--- src/rtl/l2_bist_pkg.sv ---
// Shared types, pattern-mode encodings and expected-data generator for the L2 memory BIST.
package l2_bist_pkg;

  typedef enum logic [2:0] {
    IDLE,
    WR,
    RD_REQ,
    RD_WAIT,
    DONE
  } bist_state_e;

  localparam logic [1:0] MODE_FIXED = 2'b00;
  localparam logic [1:0] MODE_ADDR  = 2'b01;
  localparam logic [1:0] MODE_INV   = 2'b10;
  localparam logic [1:0] MODE_ALT   = 2'b11;

  // Widest data word supported; callers zero-extend inputs and truncate the result.
  localparam int MAX_DW = 512;

  function automatic logic [MAX_DW-1:0] exp_data(
    input logic [1:0]        mode,
    input logic [MAX_DW-1:0] pattern,
    input logic [MAX_DW-1:0] addr,
    input logic              idx_odd
  );
    logic [MAX_DW-1:0] d;
    case (mode)
      MODE_FIXED: d = pattern;
      MODE_ADDR:  d = addr;
      MODE_INV:   d = ~pattern;
      default:    d = idx_odd ? ~pattern : pattern;
    endcase
    return d;
  endfunction

endpackage

--- src/rtl/l2_mem_if.sv ---
// L2 request/grant/rvalid memory port shared by the BIST master and the memory side.
interface l2_mem_if #(
  parameter int ADDR_WIDTH = 32,
  parameter int DATA_WIDTH = 32
);
  logic                    req;
  logic                    gnt;
  logic                    we;
  logic [ADDR_WIDTH-1:0]   addr;
  logic [DATA_WIDTH-1:0]   wdata;
  logic [DATA_WIDTH/8-1:0] be;
  logic                    rvalid;
  logic [DATA_WIDTH-1:0]   rdata;

  modport master (output req, we, addr, wdata, be, input gnt, rvalid, rdata);
  modport slave  (input req, we, addr, wdata, be, output gnt, rvalid, rdata);
endinterface

--- src/rtl/l2_bist_checker.sv ---
// Read-back comparator: saturating mismatch counter plus capture of the first failing word.
module l2_bist_checker #(
  parameter int ADDR_WIDTH = 32,
  parameter int DATA_WIDTH = 32,
  parameter int CNT_WIDTH  = 16
) (
  input  logic                  clk_i,
  input  logic                  rst_n,
  input  logic                  clear,
  input  logic                  check_en,
  input  logic [DATA_WIDTH-1:0] expected,
  input  logic [DATA_WIDTH-1:0] rdata,
  input  logic [ADDR_WIDTH-1:0] addr,
  output logic [CNT_WIDTH-1:0]  err_cnt,
  output logic [ADDR_WIDTH-1:0] first_err_addr,
  output logic [DATA_WIDTH-1:0] first_err_data
);

  logic mismatch;

  assign mismatch = check_en && (rdata != expected);

  always_ff @(posedge clk_i or negedge rst_n) begin
    if (!rst_n) begin
      err_cnt        <= '0;
      first_err_addr <= '0;
      first_err_data <= '0;
    end else if (clear) begin
      err_cnt        <= '0;
      first_err_addr <= '0;
      first_err_data <= '0;
    end else if (mismatch) begin
      if (err_cnt != '1) begin
        err_cnt <= err_cnt + CNT_WIDTH'(1);
      end
      // A zero count means this is the first mismatch of the run.
      if (err_cnt == '0) begin
        first_err_addr <= addr;
        first_err_data <= rdata;
      end
    end
  end

endmodule

--- src/rtl/l2_mem_bist.sv ---
// L2 memory BIST engine: writes a generated pattern over an address range,
// then reads it back one word at a time and reports mismatches.
module l2_mem_bist
  import l2_bist_pkg::*;
#(
  parameter int ADDR_WIDTH = 32,
  parameter int DATA_WIDTH = 32,
  parameter int CNT_WIDTH  = 16
) (
  input  logic                  clk_i,
  input  logic                  rst_n,
  input  logic                  start_i,
  input  logic                  abort_i,
  input  logic [ADDR_WIDTH-1:0] base_addr_i,
  input  logic [CNT_WIDTH-1:0]  num_words_i,
  input  logic [DATA_WIDTH-1:0] pattern_i,
  input  logic [1:0]            mode_i,
  l2_mem_if.master              mem,
  output logic                  busy_o,
  output logic                  done_o,
  output logic                  pass_o,
  output logic                  aborted_o,
  output logic [CNT_WIDTH-1:0]  err_cnt_o,
  output logic [ADDR_WIDTH-1:0] first_err_addr_o,
  output logic [DATA_WIDTH-1:0] first_err_data_o
);

  localparam logic [ADDR_WIDTH-1:0] WORD_BYTES = ADDR_WIDTH'(DATA_WIDTH / 8);

  bist_state_e           state_q, state_d;
  logic [ADDR_WIDTH-1:0] base_q, addr_q;
  logic [CNT_WIDTH-1:0]  num_q, idx_q;
  logic [DATA_WIDTH-1:0] pattern_q, exp_word;
  logic [1:0]            mode_q;
  logic                  drain_q, done_q, pass_q, aborted_q;
  logic                  start_acc, last_word, pass_now;
  logic                  advance, rd_restart, abort_end, check_en;

  assign start_acc = (state_q == IDLE) && start_i;
  assign last_word = (idx_q == num_q - CNT_WIDTH'(1));
  assign exp_word  = DATA_WIDTH'(exp_data(mode_q, MAX_DW'(pattern_q), MAX_DW'(addr_q), idx_q[0]));
  assign pass_now  = (err_cnt_o == '0) && !aborted_q;

  always_ff @(posedge clk_i or negedge rst_n) begin
    if (!rst_n) begin
      state_q <= IDLE;
    end else begin
      state_q <= state_d;
    end
  end

  // Next state plus the per-cycle datapath strobes; an abort drops an ungranted
  // request at once but a granted read still owes its rvalid, tracked by drain_q.
  always_comb begin
    state_d    = state_q;
    advance    = 1'b0;
    rd_restart = 1'b0;
    abort_end  = 1'b0;
    check_en   = 1'b0;
    case (state_q)
      IDLE: begin
        if (start_i) begin
          state_d = (num_words_i == '0) ? DONE : WR;
        end
      end
      WR: begin
        if (mem.gnt && !abort_i) begin
          if (last_word) begin
            state_d    = RD_REQ;
            rd_restart = 1'b1;
          end else begin
            advance = 1'b1;
          end
        end else if (abort_i) begin
          state_d   = DONE;
          abort_end = 1'b1;
        end
      end
      RD_REQ: begin
        if (mem.gnt) begin
          state_d = RD_WAIT;
        end else if (abort_i) begin
          state_d   = DONE;
          abort_end = 1'b1;
        end
      end
      RD_WAIT: begin
        if (mem.rvalid) begin
          if (abort_i || drain_q) begin
            state_d   = DONE;
            abort_end = 1'b1;
          end else begin
            check_en = 1'b1;
            if (last_word) begin
              state_d = DONE;
            end else begin
              state_d = RD_REQ;
              advance = 1'b1;
            end
          end
        end
      end
      DONE: state_d = IDLE;
      default: state_d = IDLE;
    endcase
  end

  always_ff @(posedge clk_i or negedge rst_n) begin
    if (!rst_n) begin
      base_q    <= '0;
      addr_q    <= '0;
      num_q     <= '0;
      idx_q     <= '0;
      pattern_q <= '0;
      mode_q    <= MODE_FIXED;
      drain_q   <= 1'b0;
      done_q    <= 1'b0;
      pass_q    <= 1'b0;
      aborted_q <= 1'b0;
    end else begin
      if (start_acc) begin
        base_q    <= base_addr_i;
        addr_q    <= base_addr_i;
        num_q     <= num_words_i;
        idx_q     <= '0;
        pattern_q <= pattern_i;
        mode_q    <= mode_i;
        done_q    <= 1'b0;
        pass_q    <= 1'b0;
        aborted_q <= 1'b0;
      end else if (advance) begin
        addr_q <= addr_q + WORD_BYTES;
        idx_q  <= idx_q + CNT_WIDTH'(1);
      end else if (rd_restart) begin
        addr_q <= base_q;
        idx_q  <= '0;
      end
      drain_q <= (state_d == RD_WAIT) && (drain_q || abort_i);
      if (abort_end) begin
        aborted_q <= 1'b1;
      end
      if (state_q == DONE) begin
        done_q <= 1'b1;
        pass_q <= pass_now;
      end
    end
  end

  l2_bist_checker #(
    .ADDR_WIDTH(ADDR_WIDTH),
    .DATA_WIDTH(DATA_WIDTH),
    .CNT_WIDTH (CNT_WIDTH)
  ) u_checker (
    .clk_i         (clk_i),
    .rst_n         (rst_n),
    .clear         (start_acc),
    .check_en      (check_en),
    .expected      (exp_word),
    .rdata         (mem.rdata),
    .addr          (addr_q),
    .err_cnt       (err_cnt_o),
    .first_err_addr(first_err_addr_o),
    .first_err_data(first_err_data_o)
  );

  assign mem.req   = (state_q == WR) || (state_q == RD_REQ);
  assign mem.we    = (state_q == WR);
  assign mem.addr  = addr_q;
  assign mem.wdata = exp_word;
  assign mem.be    = {(DATA_WIDTH/8){1'b1}};

  assign busy_o    = (state_q == WR) || (state_q == RD_REQ) || (state_q == RD_WAIT);
  assign done_o    = done_q || (state_q == DONE);
  assign pass_o    = (state_q == DONE) ? pass_now : pass_q;
  assign aborted_o = aborted_q;

endmodule
--- src/flat_wrapper.sv ---
// flat-port wrapper written by rule: the top's interface ports become plain ports
module l2_mem_bist_flat import l2_bist_pkg::*;
#(
  parameter int ADDR_WIDTH = 32,
  parameter int DATA_WIDTH = 32,
  parameter int CNT_WIDTH  = 16
)
  (clk_i, rst_n, start_i, abort_i, base_addr_i, num_words_i, pattern_i, mode_i, busy_o, done_o, pass_o, aborted_o, err_cnt_o, first_err_addr_o, first_err_data_o, mem_req, mem_we, mem_addr, mem_wdata, mem_be, mem_gnt, mem_rvalid, mem_rdata);
  l2_mem_if #(.ADDR_WIDTH(ADDR_WIDTH), .DATA_WIDTH(DATA_WIDTH)) mem_i ();
  input  logic clk_i;
  input  logic rst_n;
  input  logic start_i;
  input  logic abort_i;
  input  logic [ADDR_WIDTH-1:0] base_addr_i;
  input  logic [CNT_WIDTH-1:0] num_words_i;
  input  logic [DATA_WIDTH-1:0] pattern_i;
  input  logic [1:0] mode_i;
  output logic busy_o;
  output logic done_o;
  output logic pass_o;
  output logic aborted_o;
  output logic [CNT_WIDTH-1:0] err_cnt_o;
  output logic [ADDR_WIDTH-1:0] first_err_addr_o;
  output logic [DATA_WIDTH-1:0] first_err_data_o;
  output wire logic [$bits(mem_i.req)-1:0] mem_req;
  output wire logic [$bits(mem_i.we)-1:0] mem_we;
  output wire logic [$bits(mem_i.addr)-1:0] mem_addr;
  output wire logic [$bits(mem_i.wdata)-1:0] mem_wdata;
  output wire logic [$bits(mem_i.be)-1:0] mem_be;
  input wire logic [$bits(mem_i.gnt)-1:0] mem_gnt;
  input wire logic [$bits(mem_i.rvalid)-1:0] mem_rvalid;
  input wire logic [$bits(mem_i.rdata)-1:0] mem_rdata;
  assign mem_req = mem_i.req;
  assign mem_we = mem_i.we;
  assign mem_addr = mem_i.addr;
  assign mem_wdata = mem_i.wdata;
  assign mem_be = mem_i.be;
  assign mem_i.gnt = mem_gnt;
  assign mem_i.rvalid = mem_rvalid;
  assign mem_i.rdata = mem_rdata;
  l2_mem_bist #(.ADDR_WIDTH(ADDR_WIDTH), .DATA_WIDTH(DATA_WIDTH), .CNT_WIDTH(CNT_WIDTH)) u_core (.clk_i(clk_i), .rst_n(rst_n), .start_i(start_i), .abort_i(abort_i), .base_addr_i(base_addr_i), .num_words_i(num_words_i), .pattern_i(pattern_i), .mode_i(mode_i), .mem(mem_i), .busy_o(busy_o), .done_o(done_o), .pass_o(pass_o), .aborted_o(aborted_o), .err_cnt_o(err_cnt_o), .first_err_addr_o(first_err_addr_o), .first_err_data_o(first_err_data_o));
endmodule
--- config.mk ---
export PLATFORM = ihp-sg13g2
export DESIGN_NAME = l2_mem_bist_flat
export DESIGN_NICKNAME = d
export VERILOG_FILES = /design/src/rtl/l2_bist_pkg.sv /design/src/rtl/l2_mem_if.sv /design/src/rtl/l2_bist_checker.sv /design/src/rtl/l2_mem_bist.sv /design/src/flat_wrapper.sv
export SDC_FILE = /design/constraint.sdc
export NUM_CORES = 1
export LEC_CHECK = 0
export BUFFER_PORTS_ARGS = -buffer_cell sg13g2_buf_2
export CORE_MARGIN = 20
export CORE_UTILIZATION = 57
export DETAILED_ROUTE_END_ITERATION = 16
export PLACE_DENSITY = 0.83
export RECOVER_POWER = 25
export SYNTH_ARGS = -nofsm -noshare
export SYNTH_HDL_FRONTEND = slang
export SYNTH_SLANG_ARGS = --single-unit
--- constraint.sdc ---
create_clock -name clk_i -period 2.46 [get_ports clk_i]
set_input_delay 0.246 -clock clk_i [delete_from_list [all_inputs] [get_ports clk_i]]
set_output_delay 0.246 -clock clk_i [all_outputs]
set_load 0.03 [all_outputs]
==> flow_metrics.env, run 1 <==
export IMPL_status="complete, no violations"
export IMPL_root_buffer="buf_8"
export IMPL_route_detailed_drc=0
export IMPL_antenna_found_initial=0
export IMPL_powerDensity_nw_per_um2=568
export IMPL_fin_crit_sh=0.955
export IMPL_setup_viol=0
export IMPL_dp_slack_ns=0.0142
export IMPL_fin_nets=1932
export IMPL_syn_avg_cell_area_sq_um=16.4
export IMPL_synth_top_area_frac=0.452
export IMPL_drv_fanout=0
export IMPL_vias=12389
export IMPL_hold_viol=0
export IMPL_yosysSeqAreaShare=0.452
export IMPL_first_global_vias=12080
export IMPL_final_cells=1812
export IMPL_dpl_cell_count=1772
export IMPL_wl_metal3_um=27000
export IMPL_wl_metal2_um=28700
export IMPL_drv_slew=0
export IMPL_cp_start_kind="register"
export IMPL_worst_setup_path_type="reg2reg"
export IMPL_layout_commonest_cell="buf_2"
export IMPL_most_common_layout_cells="buf_2, dfrbpq_1, buf_1"
export IMPL_overflow=0
export IMPL_ant_nets=0
export IMPL_synth_area_leaders="dfrbpq_1, mux2_1, o21ai_1"
export IMPL_start_util=0.579
export IMPL_maxCapViolCount=0
export IMPL_end_kind="register"
export IMPL_grt_first_pass_wirelength_um=89800
export IMPL_synth_area_sq_um=23500
export IMPL_htreeDepth=2
export IMPL_die_area_sq_um=59100
export IMPL_skew_ns=0.00795
export IMPL_worst_pin_slew_ns=0.418
export IMPL_cts_tree="done"
export IMPL_placed_cell_area_sq_um=26400
export IMPL_synthCells=1436
export IMPL_die_w_um=243
export IMPL_final_cell_area_sq_um=27900
export IMPL_area_delta_synth_final_pct=18.6
export IMPL_hold_ws_ns=0.122
export IMPL_timing_fmax_mhz=426
export IMPL_synth_top_area_cell="dfrbpq_1"
export IMPL_cts_made_buffers=33
export IMPL_maxSlewHeadroom=0.833
export IMPL_cts_sinks=217
export IMPL_die_h_um=243
export IMPL_grt_max_degree=9
export IMPL_synth_warnings=1
export IMPL_clockBufferDepth=3
export IMPL_worstPathRequired_ns=2.64
export IMPL_power_mw=15.8
export IMPL_taps=0
export IMPL_cts_hold_buffers_added=0
export IMPL_clkSlewWorstSetupHoldPaths_ns=0.03
export IMPL_first_pass_iters=5
export IMPL_wl_metal4_um=4870
export IMPL_rows=53
export IMPL_crit_arrival_ns=2.53
export IMPL_clock_latency_ns=0.31
export IMPL_vias_per_cell=6.84
export IMPL_holdCritPathClass="in2reg"
export IMPL_yosys_cell_types_count=36
export IMPL_fin_crit_ns=2.35
export IMPL_num_antenna_cells=0
export IMPL_grt_use_total=0.132
export IMPL_pin_count=274
export IMPL_utilization=0.687
export IMPL_drive_gt1_frac=0.195
export IMPL_core_area_sq_um=40600
export IMPL_io_buffers=269
export IMPL_ys_seq_elements=217
export IMPL_cp_max_fo=8
export IMPL_wl_per_cell_um=33.5
export IMPL_hpwl_um=49100
export IMPL_power_leakage_nw=993
export IMPL_gp_congestion=0.570
export IMPL_ir_drop_uv=23000
export IMPL_wirelength_um=60700
export IMPL_setup_slack_ns=0.112
export IMPL_finalSetupTns_ns=0
export IMPL_drtIter0Drc=989
==> worst max-delay path: stages, from the launching register on <==
cell and delay (ns):
dfrbpq_1 0.19, buf_2 0.13, buf_2 0.15, buf_2 0.16
buf_1 0.16, nand3_1 0.10, o21ai_1 0.06, nor2b_1 0.12
a21o_1 0.11, nand4_1 0.18, nor4_2 0.23, buf_1 0.14
nor3_2 0.08, buf_8 0.12, buf_2 0.13, mux2_1 0.16
==> cells in the mapped netlist (all sizes together) <==
cell / number
a21o: 22
a21oi: 71
a221oi: 44
a22oi: 38
and2: 97
and3: 7
and4: 11
buf: 149
dfrbpq: 217
inv: 63
mux2: 131
nand2: 100
nand2b: 30
nand3: 37
nand3b: 12
nand4: 31
nor2: 66
nor2b: 20
nor3: 23
nor4: 26
o21ai: 119
or2: 28
or3: 11
or4: 6
tiehi: 1
xnor2: 38
xor2: 38
==> flip-flops by register name, indices dropped and copies added (netlist names), 2 cells and up <==
signal,flops
u_core.base_q,32
u_core.idx_q,16
u_core.mem.addr,32
u_core.mode_q,2
u_core.num_q,16
u_core.pattern_q,32
u_core.state_q,3
u_core.u_checker.err_cnt,16
u_core.u_checker.first_err_addr,32
u_core.u_checker.first_err_data,32
==> area by class of cell <==
cell class | count | area, sq um
fill | 1899 | 12700
multi-input combinational | 1006 | 11200
sequential | 217 | 10600
timing repair buffer | 487 | 4270
clock buffer | 34 | 1430
inverter | 63 | 350
tie | 4 | 29.0
clock inverter | 1 | 5.44
==> timing repair <==
item,CTS,global route
setup buffers,0,5
gates resized for setup,0,9
hold endpoints to repair,0,0
setup endpoints to repair,0,79
==> power breakdown <==
group | switching (mW) | internal (mW)
clock network | 1.02 | 1.85
registers | 0.740 | 6.09
logic | 3.72 | 2.41
==> routing by layer <==
layer   vias up  track usage  part of all wire
Metal5        -            0            0.0019
Metal3      680        0.207              0.44
Metal4       23       0.0144             0.080
Metal1     5905            -                 -
Metal2     5781        0.319              0.47
==> cells by family (layout without fill, tap and decap cells) <==
family | after synthesis | in the layout | share of synthesized area
flops | 217 | 217 | 0.452
xor+xnor | 76 | 76 | 0.0469
simple gates | 505 | 505 | 0.196
compound gates | 294 | 294 | 0.130
buf+inv | 212 | 585 | 0.0733
other cells | 1 | 4 | 0.000309
mux | 131 | 131 | 0.101
==> final timing paths <==
path | start | end | slack [ns] | depth (start not counted)
min reg2reg | u_core.base_q[24]$_DFFE_PN0P_ | u_core.base_q[24]$_DFFE_PN0P_ | 0.30 | 2
max in group asynchronous | rst_n | u_core.mem.addr[6]$_DFFE_PN0P_ | 1.31 | 4
min in group asynchronous | rst_n | u_core.u_checker.err_cnt[9]$_DFFE_PN0P_ | 0.51 | 2
max reg2reg | u_core.mode_q[1]$_DFFE_PN0P_ | u_core.u_checker.first_err_addr[3]$_DFFE_PN0P_ | 0.11 | 15
min | pattern_i[21] | u_core.pattern_q[21]$_DFFE_PN0P_ | 0.12 | 3
max | u_core.mode_q[1]$_DFFE_PN0P_ | u_core.u_checker.first_err_addr[3]$_DFFE_PN0P_ | 0.11 | 15
(Power assumes the default switching activity.)
==> inputs of run 2 (changes only) <==
--- a/config.mk
+++ b/config.mk
@@ -7,9 +7,9 @@
 export LEC_CHECK = 0
 export BUFFER_PORTS_ARGS = -buffer_cell sg13g2_buf_2
 export CORE_MARGIN = 20
-export CORE_UTILIZATION = 57
+export CORE_UTILIZATION = 61
 export DETAILED_ROUTE_END_ITERATION = 16
-export PLACE_DENSITY = 0.83
+export PLACE_DENSITY = 0.88
 export RECOVER_POWER = 25
 export SYNTH_ARGS = -nofsm -noshare
 export SYNTH_HDL_FRONTEND = slang
==> constraint.sdc (replaced) <==
create_clock -name clk_i -period 3 [get_ports clk_i]
set_input_delay 0.3 -clock clk_i [delete_from_list [all_inputs] [get_ports clk_i]]
set_output_delay 0.3 -clock clk_i [all_outputs]
set_load 0.03 [all_outputs]
==> run 2 against run 1 <==
Total power fell by 20%. Critical path depth did not move. Hold slack improved by 0.038 ns. Sequential share of layout area rose by 0.85 points. Critical endpoint is now u_core.u_checker.err_cnt[5]$_DFFE_PN0P_.
==> flow_metrics.env, run 2 (same netlist as run 1, synthesis figures left out) <==
export IMPL_status="complete, no violations"
export IMPL_taps=0
export IMPL_p_sw_frac=0.344
export IMPL_fillers=1689
export IMPL_p_sw_mw=4.38
export IMPL_drv_fanout=0
export IMPL_regToRegEndpoint="u_core.u_checker.err_cnt[5]$_DFFE_PN0P_"
export IMPL_fin_crit_ns=2.82
export IMPL_grt_first_pass_wirelength_um=85200
export IMPL_metal2_usage=0.316
export IMPL_cts_tree="done"
export IMPL_die_w_um=236
export IMPL_ir_drop_uv=11300
export IMPL_maxSlewHeadroom=0.770
export IMPL_top_usage_layer="Metal2"
export IMPL_first_global_vias=11636
export IMPL_rows=51
export IMPL_worst_setup_path_type="reg2reg"
export IMPL_overflow=0
export IMPL_pin_count=274
export IMPL_slowest_stage="dfrbpq_1"
export IMPL_hold_path_end="u_core.pattern_q[21]$_DFFE_PN0P_"
export IMPL_timing_fmax_mhz=354
export IMPL_cts_made_buffers=33
export IMPL_min_from="pattern_i[21]"
export IMPL_start_util=0.623
export IMPL_clockBufferDepth=3
export IMPL_max_stage_delay_ns=0.27
export IMPL_area_delta_synth_final_pct=16.0
export IMPL_crit_arrival_ns=3.00
export IMPL_layout_commonest_cell="buf_2"
export IMPL_htreeDepth=2
export IMPL_fin_nets=1882
export IMPL_power_leakage_nw=848
export IMPL_fin_crit_sh=0.942
export IMPL_hpwl_um=46800
export IMPL_cpMostUsedCell="buf_1"
export IMPL_rr_worst_depth=15
export IMPL_cpLargestDelayFamily="buffers and inverters"
export IMPL_r2r_start="u_core.mode_q[1]$_DFFE_PN0P_"
export IMPL_hold_ws_ns=0.160
export IMPL_root_buffer="buf_8"
export IMPL_finalSetupTns_ns=0
export IMPL_clkSlewWorstSetupHoldPaths_ns=0.03
export IMPL_metal4_usage=0.00833
export IMPL_cp_start_kind="register"
export IMPL_grt_use_total=0.132
export IMPL_setup_viol=0
export IMPL_powerDensity_nw_per_um2=466
export IMPL_skew_ns=0.0110
export IMPL_multiInputGateArea_sq_um=11100
export IMPL_wl_per_cell_um=32.9
export IMPL_worst_pin_slew_ns=0.577
export IMPL_cp_max_fo=8
export IMPL_first_pass_iters=5
export IMPL_most_common_layout_cells="buf_2, dfrbpq_1, buf_1"
export IMPL_end_kind="register"
export IMPL_worstPathCellList="buf_2 > nor2b_2 > buf_1 > a21o_1 > a21oi_1 > xnor2_1 > nor4_1 > nand4_1 > nor4_2 > buf_1 > buf_1 > buf_1 > buf_1 > or3_1 > a21oi_1"
export IMPL_grt_max_degree=9
export IMPL_maxCapViolCount=0
export IMPL_hold_viol=0
export IMPL_gp_congestion=0.594
export IMPL_cts_hold_buffers_added=0
export IMPL_rsz0062_at_grt="no"
export IMPL_die_area_sq_um=55800
export IMPL_grt_use_metal3=0.214
export IMPL_vias_per_cell=6.75
export IMPL_die_h_um=236
export IMPL_io_buffers=269
export IMPL_path_buf_inv=6
export IMPL_regToRegSetupSlack_ns=0.18
export IMPL_power_frac_seq=0.447
export IMPL_worstPathRequired_ns=3.17
export IMPL_drv_slew=0
export IMPL_ant_nets=0
export IMPL_drive_gt1_frac=0.167
export IMPL_wirelength_um=58000
export IMPL_drtIter0Drc=1047
export IMPL_p_comb_frac=0.368
export IMPL_vias=11902
export IMPL_antenna_found_initial=0
export IMPL_num_antenna_cells=0
export IMPL_hold_depth=3
export IMPL_cts_sinks=217
export IMPL_p_clk_frac=0.185
export IMPL_p_int_mw=8.33
export IMPL_holdCritPathClass="in2reg"
export IMPL_route_detailed_drc=0
export IMPL_clock_latency_ns=0.31
export IMPL_seq_area_sq_um=10600
export IMPL_core_area_sq_um=37800
-- run 2: cell types whose count changed in the layout (fill, tap and decap cells not counted), sizes merged --
cell / before / now
buf: 521 / 471
-- run 2: area by class of cell --
type                    count  share of cell area
flip-flops and latches    217               0.390
tie cells                   4             0.00106
repair buffers            437               0.135
clock buffers              34              0.0526
clock inverters             1            0.000200
multi-input cells        1006               0.409
inverters                  63              0.0128
-- run 2: worst max-delay path by stage --
stage	cells past startpoint	end	slack, ns	startpoint
floorplan	14	u_core.u_checker.first_err_addr[7]$_DFFE_PN0P_	0.87	u_core.idx_q[0]$_DFFE_PN0P_
global placement	15	u_core.u_checker.err_cnt[6]$_DFFE_PN0P_	0.34	u_core.mode_q[1]$_DFFE_PN0P_
detailed placement	15	u_core.u_checker.err_cnt[6]$_DFFE_PN0P_	0.25	u_core.mode_q[1]$_DFFE_PN0P_
CTS	15	u_core.u_checker.err_cnt[5]$_DFFE_PN0P_	0.24	u_core.mode_q[1]$_DFFE_PN0P_
global route	16	u_core.u_checker.err_cnt[5]$_DFFE_PN0P_	0.01	u_core.mode_q[1]$_DFFE_PN0P_
finish	15	u_core.u_checker.err_cnt[5]$_DFFE_PN0P_	0.18	u_core.mode_q[1]$_DFFE_PN0P_
-- run 2: repair_timing --
action                                  4_1_cts  5_1_grt
setup buffers                                 0        0
endpoints found under the setup margin        0        3
resized for setup                             0        3
-- run 2: through the flow --
step | setup WS, ns | cell area [sq um] | cells | utilization | total power, mW
after floorplan | 0.870 | 23500 | 1439 | - | 8.68
after global placement | 0.340 | 25900 | 1727 | 0.686 | 10.1
after detailed placement | 0.255 | 25900 | 1727 | 0.686 | 10.3
after CTS | 0.242 | 27300 | 1762 | 0.724 | 12.6
after global routing | 0.0135 | 27300 | 1762 | 0.722 | 13.2
final | 0.175 | 27300 | 1762 | 0.722 | 12.7
-- run 2: worst min-delay path: stages --
cell and delay [ns]:
buf_2 0.06, nand2_1 0.03, o21ai_1 0.04
-- run 2: routing by layer --
layer / vias up / wire, um
Metal3: 528 / 26500
Metal2: 5571 / 28000
Metal5: - / 48
Metal4: 5 / 3430
Metal1: 5798 / -
-- run 2: power groups by stage --
stage / combinational, mW / sequential [mW] / clock [mW]
final: 4.68 / 5.68 / 2.35
after global routing: 5.02 / 5.76 / 2.43
after CTS: 4.61 / 5.67 / 2.35
after detailed placement: 4.58 / 5.70 / 0
after global placement: 4.47 / 5.67 / 0
after floorplan: 3.21 / 5.47 / 0
==> inputs of run 3 (changes only) <==
--- a/config.mk
+++ b/config.mk
@@ -6,10 +6,12 @@
 export NUM_CORES = 1
 export LEC_CHECK = 0
 export BUFFER_PORTS_ARGS = -buffer_cell sg13g2_buf_2
+export CELL_PAD_IN_SITES_DETAIL_PLACEMENT = 1
+export CELL_PAD_IN_SITES_GLOBAL_PLACEMENT = 2
 export CORE_MARGIN = 20
-export CORE_UTILIZATION = 61
+export CORE_UTILIZATION = 40
 export DETAILED_ROUTE_END_ITERATION = 16
-export PLACE_DENSITY = 0.88
+export PLACE_DENSITY = 0.89
 export RECOVER_POWER = 25
 export SYNTH_ARGS = -nofsm -noshare
 export SYNTH_HDL_FRONTEND = slang
==> run 3 against run 2 <==
Clock skew is 0.0019 ns higher. Via count is 0.91% lower. Die area is 43% higher. Sequential power hardly changed. Clock-buffer cell count stayed put. Total power is 2.1% higher. Critical path depth is 1 higher. Critical endpoint is now u_core.u_checker.err_cnt[4]$_DFFE_PN0P_. Highest routed layer unchanged.
==> flow_metrics.env, run 3 (same netlist as run 1, synthesis figures left out) <==
export IMPL_status="complete, no violations"
export IMPL_pin_count=274
export IMPL_fin_crit_sh=0.935
export IMPL_rows=63
export IMPL_drv_slew=0
export IMPL_fillers=3957
export IMPL_die_h_um=282
export IMPL_io_buffers=269
export IMPL_vias=11794
export IMPL_fin_nets=1900
export IMPL_maxCapViolCount=0
export IMPL_utilization=0.476
export IMPL_holdCritPathClass="in2reg"
export IMPL_cts_tree="done"
export IMPL_wl_per_cell_um=38.2
export IMPL_die_w_um=282
export IMPL_start_util=0.408
export IMPL_clkSlewWorstSetupHoldPaths_ns=0.03
export IMPL_root_buffer="buf_8"
export IMPL_drive_gt1_frac=0.171
export IMPL_route_detailed_drc=0
export IMPL_clock_latency_ns=0.31
export IMPL_rsz0062_at_grt="no"
export IMPL_most_common_layout_cells="buf_2, dfrbpq_1, buf_1"
export IMPL_cp_max_fo=8
export IMPL_setup_viol=0
export IMPL_area_delta_synth_final_pct=16.7
export IMPL_worst_setup_path_type="reg2reg"
export IMPL_num_antenna_cells=0
export IMPL_clockBufferDepth=3
export IMPL_slowest_stage="dfrbpq_1"
export IMPL_first_global_vias=12282
export IMPL_die_area_sq_um=79800
export IMPL_core_area_sq_um=57600
export IMPL_top_layer_used="Metal5"
export IMPL_skew_ns=0.0129
export IMPL_power_mw=13.0
export IMPL_dp_slack_ns=0.0963
export IMPL_worstPathCellList="buf_2 > buf_1 > buf_1 > nor2b_1 > a21o_1 > a21oi_1 > xnor2_1 > nor4_2 > nand4_1 > nor4_2 > buf_2 > buf_1 > buf_1 > buf_1 > o21ai_1 > a21oi_1"
export IMPL_gp_congestion=0.577
export IMPL_crit_arrival_ns=2.98
export IMPL_cts_sinks=217
export IMPL_worstPathRequired_ns=3.18
export IMPL_drtIter0Drc=698
export IMPL_wirelength_um=68000
export IMPL_finalSetupTns_ns=0
export IMPL_ant_nets=0
export IMPL_path_buf_inv=7
export IMPL_postCtsSetupRepairBufs=0
export IMPL_wl_metal4_um=1940
export IMPL_taps=0
export IMPL_grt_max_degree=9
export IMPL_power_leakage_nw=1880
export IMPL_worst_pin_slew_ns=0.751
export IMPL_first_pass_iters=5
export IMPL_cts_made_buffers=33
export IMPL_ir_drop_uv=9310
export IMPL_layout_commonest_cell="buf_2"
export IMPL_setup_slack_ns=0.196
export IMPL_htreeDepth=2
export IMPL_timing_fmax_mhz=357
export IMPL_wl_metal2_um=35100
export IMPL_powerDensity_nw_per_um2=473
export IMPL_grt_first_pass_wirelength_um=99000
export IMPL_cpLargestDelayFamily="buffers and inverters"
export IMPL_maxSlewHeadroom=0.701
export IMPL_overflow=0
export IMPL_max_stage_delay_ns=0.27
export IMPL_vias_per_cell=6.63
export IMPL_grt_use_total=0.108
export IMPL_hold_viol=0
export IMPL_wl_metal3_um=31000
export IMPL_end_kind="register"
export IMPL_drv_fanout=0
export IMPL_antenna_found_initial=0
export IMPL_hpwl_um=55400
export IMPL_cp_start_kind="register"
export IMPL_fin_crit_ns=2.80
export IMPL_cpMostUsedCell="buf_1"
run 3: report_power, final:
group | switching, mW | internal [mW]
Sequential | 0.716 | 4.99
Combinational | 3.02 | 1.86
Clock | 0.870 | 1.52
run 3: path summary, 6_finish.rpt:
kind                                              start                                         endpoint  slack (ns)  depth (start not counted)
setup / recovery           u_core.mode_q[1]$_DFFE_PN0P_          u_core.u_checker.err_cnt[4]$_DFFE_PN0P_        0.20                         16
hold / removal                            pattern_i[21]                 u_core.pattern_q[21]$_DFFE_PN0P_        0.16                          3
setup reg to reg           u_core.mode_q[1]$_DFFE_PN0P_          u_core.u_checker.err_cnt[4]$_DFFE_PN0P_        0.20                         16
hold reg to reg            u_core.base_q[9]$_DFFE_PN0P_                     u_core.base_q[9]$_DFFE_PN0P_        0.29                          2
max in group asynchronous                         rst_n  u_core.u_checker.first_err_addr[11]$_DFFE_PN0P_        1.66                          5
min in group asynchronous                         rst_n                        u_core.done_q$_DFFE_PN0P_        0.36                          1
run 3: layout make-up:
class | count | area [sq um] | area share
multi-input cells | 1006 | 11200 | 0.407
clock buffers | 34 | 1430 | 0.0522
inverters | 63 | 350 | 0.0128
tie cells | 4 | 29.0 | 0.00106
flip-flops and latches | 217 | 10600 | 0.387
clock inverters | 1 | 5.44 | 0.000198
repair buffers | 455 | 3830 | 0.140
run 3: worst min-delay path, stage by stage:
cell,delay [ns]
buf_2,0.06
nand2_1,0.03
o21ai_1,0.04
run 3: metrics by stage:
step                area (sq um)  instances  hold slack, ns
floorplan                  23500       1439           0.262
global placement           26000       1745           0.276
detailed placement         26000       1745           0.285
CTS                        27500       1780           0.137
global route               27400       1780           0.146
finish                     27400       1780           0.163
run 3: what timing repair did:
item,CTS,global route
hold buffers,0,0
gates resized for setup,0,3
endpoints found under the setup margin,0,6
run 3: layer usage:
metal	vias to the layer above	GRT usage
Metal1	5843	-
Metal2	5693	0.265
Metal3	254	0.174
Metal4	4	0.00295
Metal5	-	0
